===== src/rtl/sprite_cfg_ctrl.sv =====
// sprite_cfg_ctrl
// Serial configuration controller for the single-sprite SVGA renderer.
// A 2-wire SPI stream (no chip-select) is framed into an address byte
// followed by a burst of data bytes, using an idle timeout to reframe.
// The data bytes fill a shadow register file. The renderer-facing copy is
// refreshed from the shadow only on next_frame, so the sprite never tears.
//
// Ports:
//   clk            system (pixel) clock
//   reset          asynchronous, active-high reset
//   spi_clk        serial clock, asynchronous to clk (max clk/8)
//   spi_data       serial data, sampled on spi_clk rising edge, MSB first
//   next_frame     one-cycle pulse at start of vertical blank (commit point)
//   bg_color       active background RRGGBB
//   fg_color       active sprite RRGGBB
//   sprite_x       active sprite left column
//   sprite_y       active sprite top line
//   sprite_bitmap  active 8x8 bitmap, row r = [8r+7:8r], bit 7 = leftmost
//   update_pending shadow written since last commit
//   frame_active   SPI transaction in progress
//
// Build option:
//   SPRITE_CFG_NOSHADOW_EN  writes land directly in the active registers,
//                           next_frame is ignored, update_pending is 0.
module sprite_cfg_ctrl #(
    parameter int unsigned IDLE_CYCLES = 1024,
    parameter int unsigned SYNC_STAGES = 2
) (
    input  logic        clk,
    input  logic        reset,
    input  logic        spi_clk,
    input  logic        spi_data,
    input  logic        next_frame,
    output logic [5:0]  bg_color,
    output logic [5:0]  fg_color,
    output logic [9:0]  sprite_x,
    output logic [9:0]  sprite_y,
    output logic [63:0] sprite_bitmap,
    output logic        update_pending,
    output logic        frame_active
);

    localparam int unsigned IDLE_W = $clog2(IDLE_CYCLES + 1);

    typedef enum logic {
        ADDR,
        DATA
    } state_t;

    // ------------------------------------------------------------------
    // Input synchronisers and rising-edge detect
    // ------------------------------------------------------------------
    logic [SYNC_STAGES-1:0] clk_sync;
    logic [SYNC_STAGES-1:0] data_sync;
    logic                   clk_prev;
    logic                   rise;
    logic                   bit_in;

    always_ff @(posedge clk or posedge reset) begin
        if (reset) begin
            clk_sync  <= '0;
            data_sync <= '0;
            clk_prev  <= 1'b0;
        end else begin
            clk_sync  <= {clk_sync[SYNC_STAGES-2:0], spi_clk};
            data_sync <= {data_sync[SYNC_STAGES-2:0], spi_data};
            clk_prev  <= clk_sync[SYNC_STAGES-1];
        end
    end

    assign rise   = clk_sync[SYNC_STAGES-1] & ~clk_prev;
    assign bit_in = data_sync[SYNC_STAGES-1];

    // ------------------------------------------------------------------
    // Idle timeout
    // ------------------------------------------------------------------
    logic [IDLE_W-1:0] idle_cnt;
    logic              timeout;

    assign timeout = (idle_cnt == IDLE_W'(IDLE_CYCLES));

    always_ff @(posedge clk or posedge reset) begin
        if (reset) begin
            idle_cnt <= '0;
        end else if (rise) begin
            idle_cnt <= '0;
        end else if (!timeout) begin
            idle_cnt <= idle_cnt + 1'b1;
        end
    end

    // ------------------------------------------------------------------
    // Byte framing
    // ------------------------------------------------------------------
    logic [6:0] shift_reg;
    logic [2:0] bit_cnt;
    logic [7:0] byte_in;
    logic       byte_done;

    // The completed byte includes the bit arriving on this strobe.
    assign byte_in   = {shift_reg, bit_in};
    assign byte_done = rise && (bit_cnt == 3'd7);

    always_ff @(posedge clk or posedge reset) begin
        if (reset) begin
            shift_reg    <= '0;
            bit_cnt      <= '0;
            frame_active <= 1'b0;
        end else if (rise) begin
            shift_reg    <= byte_in[6:0];
            bit_cnt      <= bit_cnt + 3'd1;
            frame_active <= 1'b1;
        end else if (timeout) begin
            // Partial byte is dropped here.
            bit_cnt      <= '0;
            frame_active <= 1'b0;
        end
    end

    // ------------------------------------------------------------------
    // Address / data FSM
    // ------------------------------------------------------------------
    state_t     state_q;
    state_t     state_d;
    logic       addr_load;
    logic       wr_en;
    logic       reg_hit;
    logic [7:0] addr_q;

    always_ff @(posedge clk or posedge reset) begin
        if (reset) begin
            state_q <= ADDR;
        end else begin
            state_q <= state_d;
        end
    end

    always_comb begin
        state_d   = state_q;
        addr_load = 1'b0;
        wr_en     = 1'b0;
        case (state_q)
            ADDR: begin
                if (byte_done) begin
                    addr_load = 1'b1;
                    state_d   = DATA;
                end
            end
            DATA: begin
                if (byte_done) begin
                    wr_en = 1'b1;
                end
            end
            default: state_d = ADDR;
        endcase
        if (!rise && timeout) begin
            state_d = ADDR;
        end
    end

    // Only 0x00-0x05 and 0x08-0x0F hold state.
    assign reg_hit = wr_en && (addr_q[7:4] == 4'h0) && (addr_q[3:1] != 3'b011);

    always_ff @(posedge clk or posedge reset) begin
        if (reset) begin
            addr_q <= '0;
        end else if (addr_load) begin
            addr_q <= byte_in;
        end else if (wr_en) begin
            addr_q <= addr_q + 8'd1;
        end
    end

    // ------------------------------------------------------------------
    // Shadow register file
    // ------------------------------------------------------------------
    logic [5:0]  sh_bg;
    logic [5:0]  sh_fg;
    logic [9:0]  sh_x;
    logic [9:0]  sh_y;
    logic [63:0] sh_bm;

    always_ff @(posedge clk or posedge reset) begin
        if (reset) begin
            sh_bg <= '0;
            sh_fg <= '1;
            sh_x  <= '0;
            sh_y  <= '0;
            sh_bm <= '0;
        end else if (reg_hit) begin
            case (addr_q[3:0])
                4'h0:    sh_bg       <= byte_in[5:0];
                4'h1:    sh_fg       <= byte_in[5:0];
                4'h2:    sh_x[7:0]   <= byte_in;
                4'h3:    sh_x[9:8]   <= byte_in[1:0];
                4'h4:    sh_y[7:0]   <= byte_in;
                4'h5:    sh_y[9:8]   <= byte_in[1:0];
                default: sh_bm[{addr_q[2:0], 3'b000} +: 8] <= byte_in;
            endcase
        end
    end

    // ------------------------------------------------------------------
    // Active copy
    // ------------------------------------------------------------------
`ifdef SPRITE_CFG_NOSHADOW_EN
    logic unused_next_frame;
    assign unused_next_frame = next_frame;

    assign bg_color       = sh_bg;
    assign fg_color       = sh_fg;
    assign sprite_x       = sh_x;
    assign sprite_y       = sh_y;
    assign sprite_bitmap  = sh_bm;
    assign update_pending = 1'b0;
`else
    logic commit;

    assign commit = next_frame && update_pending;

    // A write landing in the commit cycle is not copied (non-blocking
    // shadow update), so pending must survive for the next commit.
    always_ff @(posedge clk or posedge reset) begin
        if (reset) begin
            bg_color       <= '0;
            fg_color       <= '1;
            sprite_x       <= '0;
            sprite_y       <= '0;
            sprite_bitmap  <= '0;
            update_pending <= 1'b0;
        end else begin
            if (commit) begin
                bg_color      <= sh_bg;
                fg_color      <= sh_fg;
                sprite_x      <= sh_x;
                sprite_y      <= sh_y;
                sprite_bitmap <= sh_bm;
            end
            if (reg_hit) begin
                update_pending <= 1'b1;
            end else if (commit) begin
                update_pending <= 1'b0;
            end
        end
    end
`endif

endmodule


===== config.mk =====
export PLATFORM = ihp-sg13g2
export DESIGN_NAME = sprite_cfg_ctrl
export DESIGN_NICKNAME = d
export VERILOG_FILES = /design/src/rtl/sprite_cfg_ctrl.sv
export SDC_FILE = /design/constraint.sdc
export NUM_CORES = 1
export LEC_CHECK = 0
export ABC_AREA = 1
export BUFFER_PORTS_ARGS = -buffer_cell sg13g2_buf_2
export CAP_MARGIN = 20
export CORE_MARGIN = 22
export CORE_UTILIZATION = 40
export DETAILED_ROUTE_END_ITERATION = 8
export PLACE_DENSITY = 0.71
export SETUP_SLACK_MARGIN = 0.05
export SKIP_CTS_REPAIR_TIMING = 1
export SLEW_MARGIN = 25
export SYNTH_ARGS = -nofsm -noshare
export SYNTH_HDL_FRONTEND = slang
export SYNTH_SLANG_ARGS = --single-unit

===== constraint.sdc =====
create_clock -name clk -period 13.05 [get_ports clk]
set_input_delay 2.61 -clock clk [delete_from_list [all_inputs] [get_ports clk]]
set_output_delay 2.61 -clock clk [all_outputs]
set_load 0.02 [all_outputs]

===== ihp-sg13g2_excerpts/config.mk =====
# From ihp-sg13g2/config.mk (excerpt)
# A value set with ?= is a default, which the design's own settings replace.
export DONT_USE_CELLS += \
sg13g2_lgcp_1 \
sg13g2_sighold \
sg13g2_slgcp_1 \
sg13g2_dfrbp_2
export IO_PLACER_V ?= Metal2
export IO_PLACER_H ?= Metal3
export CORE_MARGIN ?= 17.5
export PLACE_DENSITY ?= 0.65
export MIN_ROUTING_LAYER    ?= Metal2
export MAX_ROUTING_LAYER    ?= Metal5

===== ihp-sg13g2_excerpts/tech.lef =====
# From ihp-sg13g2/lef/sg13g2_tech.lef (excerpt)
LAYER Metal1
  TYPE ROUTING ;
  DIRECTION HORIZONTAL ;
  PITCH 0.42 ;
  WIDTH 0.16 ;
END Metal1
LAYER Metal2
  TYPE ROUTING ;
  DIRECTION VERTICAL ;
  PITCH 0.48 ;
  WIDTH 0.20 ;
END Metal2
LAYER Metal3
  TYPE ROUTING ;
  DIRECTION HORIZONTAL ;
  PITCH 0.42 ;
  WIDTH 0.20 ;
END Metal3
LAYER Metal4
  TYPE ROUTING ;
  DIRECTION VERTICAL ;
  PITCH 0.48 ;
  WIDTH 0.20 ;
END Metal4
LAYER Metal5
  TYPE ROUTING ;
  DIRECTION HORIZONTAL ;
  PITCH 0.42 ;
  WIDTH 0.20 ;
END Metal5
# From ihp-sg13g2/lef/sg13g2_stdcell.lef (excerpt)
SITE CoreSite
  CLASS CORE ;
  SIZE 0.48 BY 3.78 ;
END CoreSite

===== ihp-sg13g2_excerpts/setRC.tcl =====
# From ihp-sg13g2/setRC.tcl (excerpt)
# Resistance in kohm and capacitance in pF, per um of wire. Final timing uses extracted values instead.
set_layer_rc -layer Metal2 -resistance 2.53519E-03 -capacitance 1.69121E-04
set_layer_rc -layer Metal3 -resistance 1.54329E-03 -capacitance 1.82832E-04
set_layer_rc -layer Metal4 -resistance 6.31424E-04 -capacitance 1.66454E-04
set_layer_rc -layer Metal5 -resistance 6.84051E-04 -capacitance 8.57431E-05
set_wire_rc -signal -resistance 2.07259E-03 -capacitance 1.73072E-04
set_wire_rc -clock -resistance 2.48603E-03 -capacitance 1.44812E-04

===== ihp-sg13g2_excerpts/cells.lib =====
/* An excerpt, not the whole library; the values are those that the flow read. It holds, for a
   selection of cell families, the type with the most total area after synthesis (run 1). Some cells
   of the worst setup path after synthesis (run 1) are included. Some of that path's arcs have their
   delay table, with only the index points near the path's slews and loads. Other cells, attributes
   and tables are omitted. */
/* ihp-sg13g2/lib/sg13g2_stdcell_typ_1p20V_25C.lib */
library (sg13g2_stdcell_typ_1p20V_25C) {
  delay_model : table_lookup;
  capacitive_load_unit (1,pf);
  leakage_power_unit : "1pW";
  time_unit : "1ns";
  voltage_unit : "1V";
  nom_temperature : 25;
  nom_voltage : 1.2;
  operating_conditions (sg13g2_stdcell_typ_1p20V_25C) {
    process : 1;
    temperature : 25;
    voltage : 1.2;
  }
  lu_table_template (TIMING_DELAY_7x7ds1) {
    variable_1 : input_net_transition;
    variable_2 : total_output_net_capacitance;
  }
  cell (sg13g2_a21oi_1) {
    area : 9.072;
    pin (Y) {
      direction : "output";
      function : "!((A1*A2)+B1)";
      timing () {
        related_pin : "A2";
        timing_sense : negative_unate;
        timing_type : combinational;
        cell_fall (TIMING_DELAY_7x7ds1) {
          index_1 ("0.0966, 0.174");
          index_2 ("0.001, 0.0234");
          values ( \
            "0.0725252, 0.175583", \
            "0.0914559, 0.207923" \
          );
        }
      }
    }
    pin (A1) {
      direction : "input";
      capacitance : 0.00301392;
    }
    pin (A2) {
      direction : "input";
      capacitance : 0.00304949;
    }
    pin (B1) {
      direction : "input";
      capacitance : 0.00287829;
    }
  }
  cell (sg13g2_buf_1) {
    area : 7.2576;
    pin (X) {
      direction : "output";
      function : "A";
      timing () {
        related_pin : "A";
        timing_sense : positive_unate;
        timing_type : combinational;
        cell_rise (TIMING_DELAY_7x7ds1) {
          index_1 ("0.0186, 0.0966, 0.174, 0.3294");
          index_2 ("0.001, 0.0234, 0.039, 0.0648");
          values ( \
            "0.0497009, 0.115315, 0.158891, 0.230819", \
            "0.0829743, 0.149228, 0.192875, 0.26469", \
            "0.103788, 0.170779, 0.214343, 0.286279", \
            "0.132908, 0.202704, 0.246186, 0.317797" \
          );
        }
      }
    }
    pin (A) {
      direction : "input";
      capacitance : 0.00226339;
    }
  }
  cell (sg13g2_dfrbpq_1) {
    area : 48.9888;
    cell_leakage_power : 510.516;
    pin (Q) {
      direction : "output";
      function : "IQ";
    }
    pin (CLK) {
      direction : "input";
      capacitance : 0.00276968;
    }
    pin (D) {
      direction : "input";
      capacitance : 0.00141962;
    }
    pin (RESET_B) {
      direction : "input";
      capacitance : 0.00508666;
    }
    ff (IQ,IQN) {
      clear : "RESET_B'";
      clocked_on : "CLK";
      next_state : "D";
    }
  }
  cell (sg13g2_mux2_1) {
    area : 18.144;
    cell_leakage_power : 246.339;
    pin (X) {
      direction : "output";
      function : "(!S*A0)+(S*A1)";
    }
    pin (A0) {
      direction : "input";
      capacitance : 0.00278055;
    }
    pin (A1) {
      direction : "input";
      capacitance : 0.00288461;
    }
    pin (S) {
      direction : "input";
      capacitance : 0.00505031;
    }
  }
  cell (sg13g2_nand2_1) {
    area : 7.2576;
    cell_leakage_power : 81.2456;
    pin (Y) {
      direction : "output";
      function : "!(A*B)";
      timing () {
        related_pin : "A";
        timing_sense : negative_unate;
        timing_type : combinational;
        cell_rise (TIMING_DELAY_7x7ds1) {
          index_1 ("0.0186, 0.0966");
          index_2 ("0.001, 0.0234, 0.039");
          values ( \
            "0.022718, 0.0868603, 0.130096", \
            "0.0437056, 0.129513, 0.174291" \
          );
        }
      }
    }
    pin (A) {
      direction : "input";
      capacitance : 0.00288593;
    }
    pin (B) {
      direction : "input";
      capacitance : 0.00297812;
    }
  }
  cell (sg13g2_o21ai_1) {
    area : 9.072;
    cell_leakage_power : 126.64;
    pin (Y) {
      direction : "output";
      function : "!((A1+A2)*B1)";
    }
    pin (A1) {
      direction : "input";
      capacitance : 0.00337155;
    }
    pin (A2) {
      direction : "input";
      capacitance : 0.0033406;
    }
    pin (B1) {
      direction : "input";
      capacitance : 0.00320963;
    }
  }
}

# --- After elaboration in Yosys (flattened, before gate mapping) ---
# Index checks and enable logic that the tools add are counted.
op_classes:
  n_addsub: 4
  n_eq_ne: 9
  shifts: 2
  mux: 16
  bitwise_logic: 3
  reduce_logical: 19
op_table:
  columns: ["operator", "count"]
  rows:
  - ["bitwise mux 64 bit", 1]
  - ["variable shift 8 x 8 -> 64 bit, first input constant", 1]
  - ["indexed part select 8 x 8 -> 64 bit", 1]
  - ["two-way mux 11 bit", 2]
  - ["two-way mux 8 bit", 2]
  - ["AND reduction 2 bit", 7]
  - ["adder 11 x 1 -> 11 bit, second input constant", 1]
  - ["equality test 11 bit, second input constant", 1]
  - ["two-way mux 1 bit", 9]
  - ["adder 8 x 1 -> 8 bit, second input constant", 1]
  - ["equality test 4 x 2 -> 1 bit, second input constant", 2]
  - ["equality test 4 x 3 -> 1 bit, second input constant", 2]
  - ["logical NOT 4 bit", 2]
  - ["negator 6 -> 8 bit", 1]
  - ["two-way mux 3 bit", 2]
  - ["nonzero test 2 bit", 3]
  - ["OR reduction 6 bit", 1]
  - ["logical AND 1 bit", 5]
  - ["equality test 4 x 1 -> 1 bit, second input constant", 1]
  - ["adder 3 x 1 -> 3 bit, second input constant", 1]
  - ["equality test 3 bit, second input constant", 1]
  - ["!= test 3 x 2 -> 1 bit, second input constant", 1]
  - ["!= test 2 bit, second input constant", 1]
  - ["inverter 1 bit", 2]
  - ["2 further kinds", 2]
word_totals:
  ff_bits: 229
  input_bits: 5
  wordCells: 75

# --- Depth between registers and ports, before layout ---
# Gate-level depths: netlist (run 1).
logic_depth:
  word_depth: 8
  depth_mapped: 12

# --- Worst setup path after synthesis (run 1) ---
# Ideal clock, no wire load.
synth_path:
  path_type: "input -> register"
  start: "in next_frame"
  end: "reg fg_color[0]"
  t_arrival_ps: 3251
  required_ps: 12924
  setup_slack_ps: 9672
  cell_stages: 5
  n_path_buf: 3
  path_cell_list: "nand2_1 buf_1 buf_1 buf_1 a21oi_1"
synth_between:
  elab_chain_cells: 1
synth_rtl:
  columns: ["element", "line", "source"]
  rows:
  - ["start, declared", "33", "input logic next_frame,"]
  - ["logical AND 1 bit", "219", "assign commit = next_frame && update_pending;"]
  - ["end signal, assigned", "234", "fg_color <= sh_fg;"]
  - ["end, declared", "35", "output logic [5:0] fg_color,"]
# Every way passes these cells.
# A chain may end at the register's enable or synchronous reset.

# --- Worst setup path in the final report (run 1) ---
layout_path:
  start: "in next_frame"
  end: "reg sprite_y[6]"
layout_between:
  elab_chain_cells: 1
layout_rtl:
  columns: ["element", "line", "source"]
  rows:
  - ["logical AND 1 bit", "219", null]
  - ["end signal, assigned", "236", "sprite_y <= sh_y;"]
  - ["end, declared", "37", "output logic [9:0] sprite_y,"]
# Every way passes these cells.

# --- Use of the excerpt's cells after synthesis (run 1) ---
synth_cell_usage:
  columns: ["lib_cell", "count", "area_um2"]
  rows:
  - ["dfrbpq_1", 229, 11218.4]
  - ["mux2_1", 74, 1342.7]
  - ["o21ai_1", 129, 1170.3]
  - ["nand2_1", 133, 965.3]
  - ["buf_1", 23, 166.9]
  - ["a21oi_1", 10, 90.7]
  - ["types not in the excerpt (23)", 171, 1549.4]
  - ["total", 769, 16503.7]

# --- Slew, load and delay along the worst setup path after synthesis (run 1) ---
# Ideal clock, no wire load.
synth_path_start:
  path_type: "input -> register"
  port_arrival_ns: 2.6100
synth_arcs:
  columns: ["lib_cell", "pins", "edge_in_out", "input_slew_ns", "fanout", "load_pF", "cell_delay_ns"]
  rows:
  - ["nand2_1", "A->Y", "fall->rise", 0.0000, 1, 0.0023, 0.0211]
  - ["buf_1", "A->X", "rise->rise", 0.0366, 10, 0.0229, 0.1218]
  - ["buf_1", "A->X", "rise->rise", 0.1019, 10, 0.0454, 0.2120]
  - ["buf_1", "A->X", "rise->rise", 0.1924, 10, 0.0327, 0.2005]
  - ["a21oi_1", "A2->Y", "rise->fall", 0.1420, 1, 0.0014, 0.0858]
synth_path_end:
  t_arrival_ns: 3.2512
  required_ns: 12.9235
  setup_slack_ns: 9.6724

==> impl_metrics.toml, run 1 <==
[status]
outcome = "finished clean"

[placement]
io_buffers = 102
placed_area_um2 = 17600
dp_hpwl_um = 21600
gpl.final_weighted_congestion = 0.522

[synth]
synth.mux.area_fraction = 0.0814
post_synth_most_frequent_cells = "sg13g2_dfrbpq_1, sg13g2_nand2_1, sg13g2_o21ai_1, sg13g2_mux2_1, sg13g2_inv_1"
synth_top_area_frac = 0.680
synthSimpleGateAreaFrac = 0.105
synth_fp_nets = 774
synth_comb_area_leader = "simple AND/OR/NAND/NOR gates"
synthXorXnorAreaFrac = 0.00264
ys_seq_elements = 229
yosysUniqueCellTypes = 29
yosysSeqAreaShare = 0.680
syn-mean-instance-area_um2 = 21.5
syn_inst = 769
yosys.area.top_type = "sg13g2_dfrbpq_1"
postSynth.topFlopCell = "sg13g2_dfrbpq_1"
syn_warnings = 1
share_of_the_synthesized_area_in_compound_gates_ao_oa_aoi_oai = 0.0811
synth_top_cells_by_area = "sg13g2_dfrbpq_1, sg13g2_mux2_1, sg13g2_o21ai_1, sg13g2_nand2_1, sg13g2_inv_1"
synthesis.area_um2 = 16500
synth.most_common_cell = "sg13g2_dfrbpq_1"

[critical_path]
critPathBufInv = 6
crit_fanout = 8
critical_path_class = "input port to flop"
path_cells = "buf_2 -> nand2_1 -> buf_1 -> buf_1 -> buf_1 -> buf_1 -> buf_1 -> mux2_1"
cp.arrival_ps = 4180
critPathTopFamily = "buffers and inverters"
critPathSlowestCell = "sg13g2_buf_1"
cp-end-kind = "flop"
r2r_slack_ps = 11220
cp_data_required_time_ps = 13220
critical_path_depth = 8
critical_path.max_stage_delay_ps = 240
critPathLaunch = "next_frame"
timing.critical_path.to = "sprite_y[6]$_DFFE_PP0P_"
r2r-end = "sprite_y[6]$_DFFE_PP0P_"
critical_path.startpoint_type = "input port"
worst_path_most_repeated_cell = "sg13g2_buf_1"
worst_r2r_startpoint = "update_pending$_DFFE_PP0P_"
r2r.worst_path.cells = 7

[route]
routed_wl_um = 28700
wl_per_cell_um = 29.9
remaining_drcs = 0
route.metal4.wl_um = 296
detail_route.wirelength.metal2_um = 15700
detail_route.iter0.violations = 290
vias_per_cell = 6.15
route.vias.total = 5898
ant_nets = 0
drt_first_pass_iters = 4
routed_length_on_metal3_um = 12700

[timing]
setup_viol = 0
worst_margin_slew_ps = 299
total_count_of_max_transition_violations_in_the_final_report = 0
fin_setup_tns_ps = 0
final_min_period_over_clock_period = 0.307
maxClockFrequency_mhz = 249
setup_clock_skew_after_layout_ps = 8.66
slew_headroom = 0.881
timing.final.hold_violations = 0
drv_fanout = 0
grt_setup_unrepaired = "false"
crit_path_time_final_ps = 4010

[clocking]
clock_path_buffers = 3
cts.clk_slew.worst_paths_ps = 30
cts_num_sinks = 229
cts.htree.levels = 3
cts_root_buf = "sg13g2_buf_8"
skew_pair_late_insertion_delay_ps = 290
cts-buffers-inserted = 38
cts_tree = "done"

[die]
core_area_um2 = 40700
ios = 103
total_die_area_um2 = 61100
die_x_um = 247
die_y_um = 247
start_util = 0.406
placementRows = 53
tapCellCount = 0

[final_layout]
number_of_nets_in_the_layout = 962
post_route_cells_drive_above_1_share = 0.165
insertedDiodeCount = 0
reg_top3 = "sh_bm x64, sprite_bitmap x64, idle_cnt x11"
design_area_um2 = 19200
synthToLayoutAreaGrowth_pct = 16.6

[power]
clock_power_share = 0.365
sequentialPowerShare = 0.593
power.static_leakage_nw = 1470
power_density_nw_per_um2 = 87.7
switchingPower_mw = 0.269
combPwrFrac = 0.042
ir_worst_vdd_mv = 0.885
swShare = 0.159
cell_internal_pwr_mw = 1.42

[grt]
grt_max_degree = 9
global_route.usage.total = 0.0618
grt_antenna_before_repair = 0
grt_first_pass_wirelength_um = 43700
globalRoute.totalOverflow = 0
vias_in_the_first_global_route = 6126

[min_path]
min-delay-path-class = "flop to flop"

[flow_run]
max_cap_violations = 0
## power groups by stage
stage / clock [mW] / combinational [mW] / sequential, mW
floorplan: 0 / 0.0498 / 1.01
global placement: 0 / 0.0685 / 1.01
detailed placement: 0 / 0.0703 / 1.01
CTS: 0.619 / 0.0712 / 1.00
global route: 0.643 / 0.0790 / 1.00
finish: 0.616 / 0.0707 / 1.00
## stage by stage
step | power [mW] | hold slack, ps | setup WS (ps) | cells | util
2_1_floorplan | 1.06 | 184 | 6360 | 769 | -
3_3_place_gp | 1.08 | 184 | 8760 | 917 | 0.432
3_5_place_dp | 1.08 | 187 | 8710 | 917 | 0.432
4_1_cts | 1.69 | 194 | 9030 | 959 | 0.473
5_1_grt | 1.73 | 199 | 8930 | 959 | 0.473
6_report | 1.69 | 193 | 9040 | 959 | 0.473
## worst reg2reg max path, delay by kind of cell, from the launching register on
family,cells,stage delay [ps]
buffers and inverters,5,1180
flip-flops,1,190
multiplexers,1,200
AND/OR/NAND/NOR,1,150
## per-layer routing
layer   vias to the layer above  track usage  share of wire
Metal2                     2704        0.157           0.55
Metal3                       66       0.0963           0.44
Metal1                     3128            -              -
Metal4                        0            0          0.010
Metal5                        -            0              0
## layout make-up
cell class,instances,area [um^2]
flip-flops and latches,229,11200
repair buffers,191,1570
inverters,57,312
multi-input cells,440,4460
clock buffers,42,1690
fillers,2248,21400
## logic make-up (layout without fill, tap and decap cells)
| family | Yosys count | in the layout |
|---|---|---|
| mux | 74 | 74 |
| xor+xnor | 3 | 3 |
| flops | 229 | 229 |
| buf+inv | 100 | 290 |
| simple gates | 218 | 218 |
| compound gates | 145 | 145 |
## worst min path at each step
stage | startpoint | endpoint | slack [ps] | depth (start not counted)
after detailed placement | data_sync[0]$_DFF_PP0_ | data_sync[1]$_DFF_PP0_ | 190 | 0
after CTS | clk_sync[0]$_DFF_PP0_ | clk_sync[1]$_DFF_PP0_ | 190 | 0
after global placement | clk_sync[0]$_DFF_PP0_ | clk_sync[1]$_DFF_PP0_ | 180 | 0
final | data_sync[0]$_DFF_PP0_ | data_sync[1]$_DFF_PP0_ | 190 | 0
after global routing | clk_sync[0]$_DFF_PP0_ | clk_sync[1]$_DFF_PP0_ | 200 | 0
after floorplan | clk_sync[0]$_DFF_PP0_ | clk_sync[1]$_DFF_PP0_ | 180 | 0
## cell usage in the layout (no fill, tap or decap)
cell | Yosys | final
sg13g2_mux2_1 | 74 | 74
sg13g2_a221oi_1 | 3 | 3
sg13g2_a21o_1 | 1 | 1
sg13g2_buf_16 | 2 | 32
sg13g2_o21ai_1 | 129 | 129
sg13g2_nor4_1 | 1 | 1
sg13g2_inv_1 | 56 | 56
sg13g2_inv_2 | 1 | 1
sg13g2_a21oi_1 | 10 | 10
sg13g2_nand2b_1 | 1 | 1
sg13g2_nand2_1 | 133 | 133
sg13g2_nand3_1 | 13 | 13
sg13g2_xnor2_1 | 3 | 3
sg13g2_nor2_2 | 2 | 2
sg13g2_nand4_1 | 3 | 3
sg13g2_nor2b_1 | 5 | 5
sg13g2_dfrbpq_1 | 229 | 229
sg13g2_nor3_1 | 13 | 13
sg13g2_nor3_2 | 2 | 2
sg13g2_nor2_1 | 33 | 33
sg13g2_nand3b_1 | 1 | 1
sg13g2_and2_1 | 2 | 2
sg13g2_nand2_2 | 8 | 8
sg13g2_buf_2 | 9 | 102
sg13g2_buf_1 | 23 | 89
sg13g2_buf_8 | 5 | 10
sg13g2_nor4_2 | 1 | 1
sg13g2_a22oi_1 | 2 | 2
Note: power is estimated with default switching activity, not from simulation.
==> inputs of run 2 (changes only) <==
ABC_AREA = 0   (was 1)
PLACE_DENSITY = 0.73   (was 0.71)
clock period = 3.36 ns   (was 13.05 ns; I/O delays follow)
==> run 2 against run 1 <==
Worst hold slack worse by 2.1 ps. Critical path depth decreased by 3. Sequential share of layout area is 0.45 points lower. Non-clock buffer count decreased by 6. Sequential cell count is the same. Largest cell class unchanged. Sequential power rose to 3.9 times the previous value. Critical path type is now flop to flop. Worst setup slack got worse by 7600 ps. Count of clock-buffer cells in the layout stayed put. Clock power grew to 3.9 times the previous value.
==> impl_metrics.toml, run 2 <==
[timing]
maxClockFrequency_mhz = 508
total_count_of_max_transition_violations_in_the_final_report = 0
final_min_period_over_clock_period = 0.586
setup_viol = 0
setup_clock_skew_after_layout_ps = 9.63
timing.final.hold_violations = 0
worst_margin_slew_ps = 847
crit_path_time_final_ps = 1970
fin_setup_tns_ps = 0
drv_fanout = 0
grt_setup_unrepaired = "false"
slew_headroom = 0.662

[die]
die_y_um = 248
ios = 103
die_x_um = 248
tapCellCount = 0
start_util = 0.407
total_die_area_um2 = 61300
placementRows = 53
core_area_um2 = 40700

[placement]
gpl.final_weighted_congestion = 0.533
io_buffers = 102
placed_area_um2 = 17700
dp_hpwl_um = 20600

[route]
remaining_drcs = 0
route.vias.total = 5167
route.metal4.wl_um = 226
routed_length_on_metal3_um = 13400
top_layer_used = "Metal4"
routed_wl_um = 27600
ant_nets = 0
detail_route.iter0.violations = 170
vias_per_cell = 6.42
wl_per_cell_um = 34.2
detail_route.wirelength.metal2_um = 14000
drt_first_pass_iters = 5

[grt]
grt_antenna_before_repair = 0
globalRoute.totalOverflow = 0
grt_first_pass_wirelength_um = 42300
vias_in_the_first_global_route = 5788
grt_max_degree = 9
global_route.usage.total = 0.0597

[final_layout]
design_area_um2 = 19400
insertedDiodeCount = 0
number_of_nets_in_the_layout = 808
layout_common_cells = "sg13g2_dfrbpq_1, sg13g2_mux2_1, sg13g2_buf_2"
synthToLayoutAreaGrowth_pct = 17.1
post_route_cells_drive_above_1_share = 0.186
mostFrequentLayoutCell = "sg13g2_dfrbpq_1"
reg_top3 = "sh_bm x64, sprite_bitmap x64, idle_cnt x11"

[critical_path]
critical_path.startpoint_type = "flop"
cp.arrival_ps = 2130
critical_path.max_stage_delay_ps = 600
crit_fanout = 8
cp_data_required_time_ps = 3520
critPathTopFamily = "simple AND/OR/NAND/NOR gates"
critical_path_class = "flop to flop"
path_cells = "nor2b_2 -> nand4_1 -> buf_1 -> nor3_1 -> mux2_1"
r2r_slack_ps = 1390
cp-end-kind = "flop"
critPathBufInv = 1
critPathSlowestCell = "sg13g2_nor3_1"

[clocking]
cts.htree.levels = 3
skew_pair_late_insertion_delay_ps = 290
cts_num_sinks = 229
cts_tree = "done"
cts_root_buf = "sg13g2_buf_8"
clock_path_buffers = 3
cts.clk_slew.worst_paths_ps = 20
cts-buffers-inserted = 38

[power]
power_density_nw_per_um2 = 335
ir_worst_vdd_mv = 2.94
power.static_leakage_nw = 1480

[synth]
syn_inst = 627
synth_top_area_frac = 0.677
post_synth_most_frequent_cells = "sg13g2_dfrbpq_1, sg13g2_mux2_1, sg13g2_buf_1, sg13g2_nand2_1, sg13g2_inv_1"
synthesis.area_um2 = 16600
synth_top_cells_by_area = "sg13g2_dfrbpq_1, sg13g2_mux2_1, sg13g2_buf_1, sg13g2_nand2_1, sg13g2_o21ai_1"
synth_fp_nets = 632
postSynth.topFlopCell = "sg13g2_dfrbpq_1"
synth.most_common_cell = "sg13g2_dfrbpq_1"
syn_warnings = 1
yosysSeqAreaShare = 0.677
yosysUniqueCellTypes = 30
ys_seq_elements = 229
syn-mean-instance-area_um2 = 26.4
yosys.area.top_type = "sg13g2_dfrbpq_1"

[flow_run]
max_cap_violations = 0

[status]
outcome = "finished clean"

[min_path]
min-delay-path-class = "flop to flop"
run 2: worst paths after layout:
path | from | endpoint | depth (start not counted)
min reg2reg | data_sync[0]$_DFF_PP0_ | data_sync[1]$_DFF_PP0_ | 0
max | clk_sync[1]$_DFF_PP0_ | sh_bm[61]$_DFFE_PP0P_ | 5
min | data_sync[0]$_DFF_PP0_ | data_sync[1]$_DFF_PP0_ | 0
max reg2reg | clk_sync[1]$_DFF_PP0_ | sh_bm[61]$_DFFE_PP0P_ | 5
min in group asynchronous | reset | sh_x[6]$_DFFE_PP0P_ | 3
max in group asynchronous | reset | sprite_bitmap[23]$_DFFE_PP0P_ | 6
run 2: logic make-up (layout without fill, tap and decap cells):
kind of cell | Yosys count | in the layout | share of synthesized area
multiplexers | 194 | 194 | 0.212
buffers and inverters | 70 | 248 | 0.0306
flip-flops | 229 | 229 | 0.677
AND/OR/NAND/NOR | 95 | 95 | 0.0537
AO/OA/AOI/OAI | 29 | 29 | 0.0175
XOR/XNOR | 10 | 10 | 0.00876
run 2: metrics by stage:
stage	worst slack (ps)	cells	power (mW)	hold WS, ps	util
floorplan	517	627	4.07	184	-
global placement	1420	763	4.14	184	0.435
detailed placement	1390	763	4.15	184	0.435
CTS	1400	805	6.52	191	0.477
global route	1190	805	6.66	197	0.477
finish	1390	805	6.51	191	0.477
run 2: final cells by class:
| class | instances | area [um^2] |
|---|---|---|
| Multi-Input combinational cell | 328 | 4840 |
| Inverter | 21 | 116 |
| Timing Repair Buffer | 185 | 1530 |
| Clock buffer | 42 | 1690 |
| Fill cell | 2168 | 21300 |
| Sequential cell | 229 | 11200 |
run 2: routing by layer:
| layer | track usage | up-vias |
|---|---|---|
| Metal1 | - | 2733 |
| Metal2 | 0.139 | 2379 |
| Metal3 | 0.103 | 55 |
| Metal4 | 0.000286 | 0 |
| Metal5 | 0 | - |
run 2: power breakdown:
part | internal (mW) | switching [mW]
Clock | 1.60 | 0.786
Sequential | 3.81 | 0.0685
Combinational | 0.0800 | 0.165
Total | 5.49 | 1.02
run 2: worst register-to-register path, stage by stage (launching register included):
cell	delay (ps)
sg13g2_dfrbpq_1	190
sg13g2_nor2b_2	130
sg13g2_nand4_1	400
sg13g2_buf_1	250
sg13g2_nor3_1	600
sg13g2_mux2_1	280
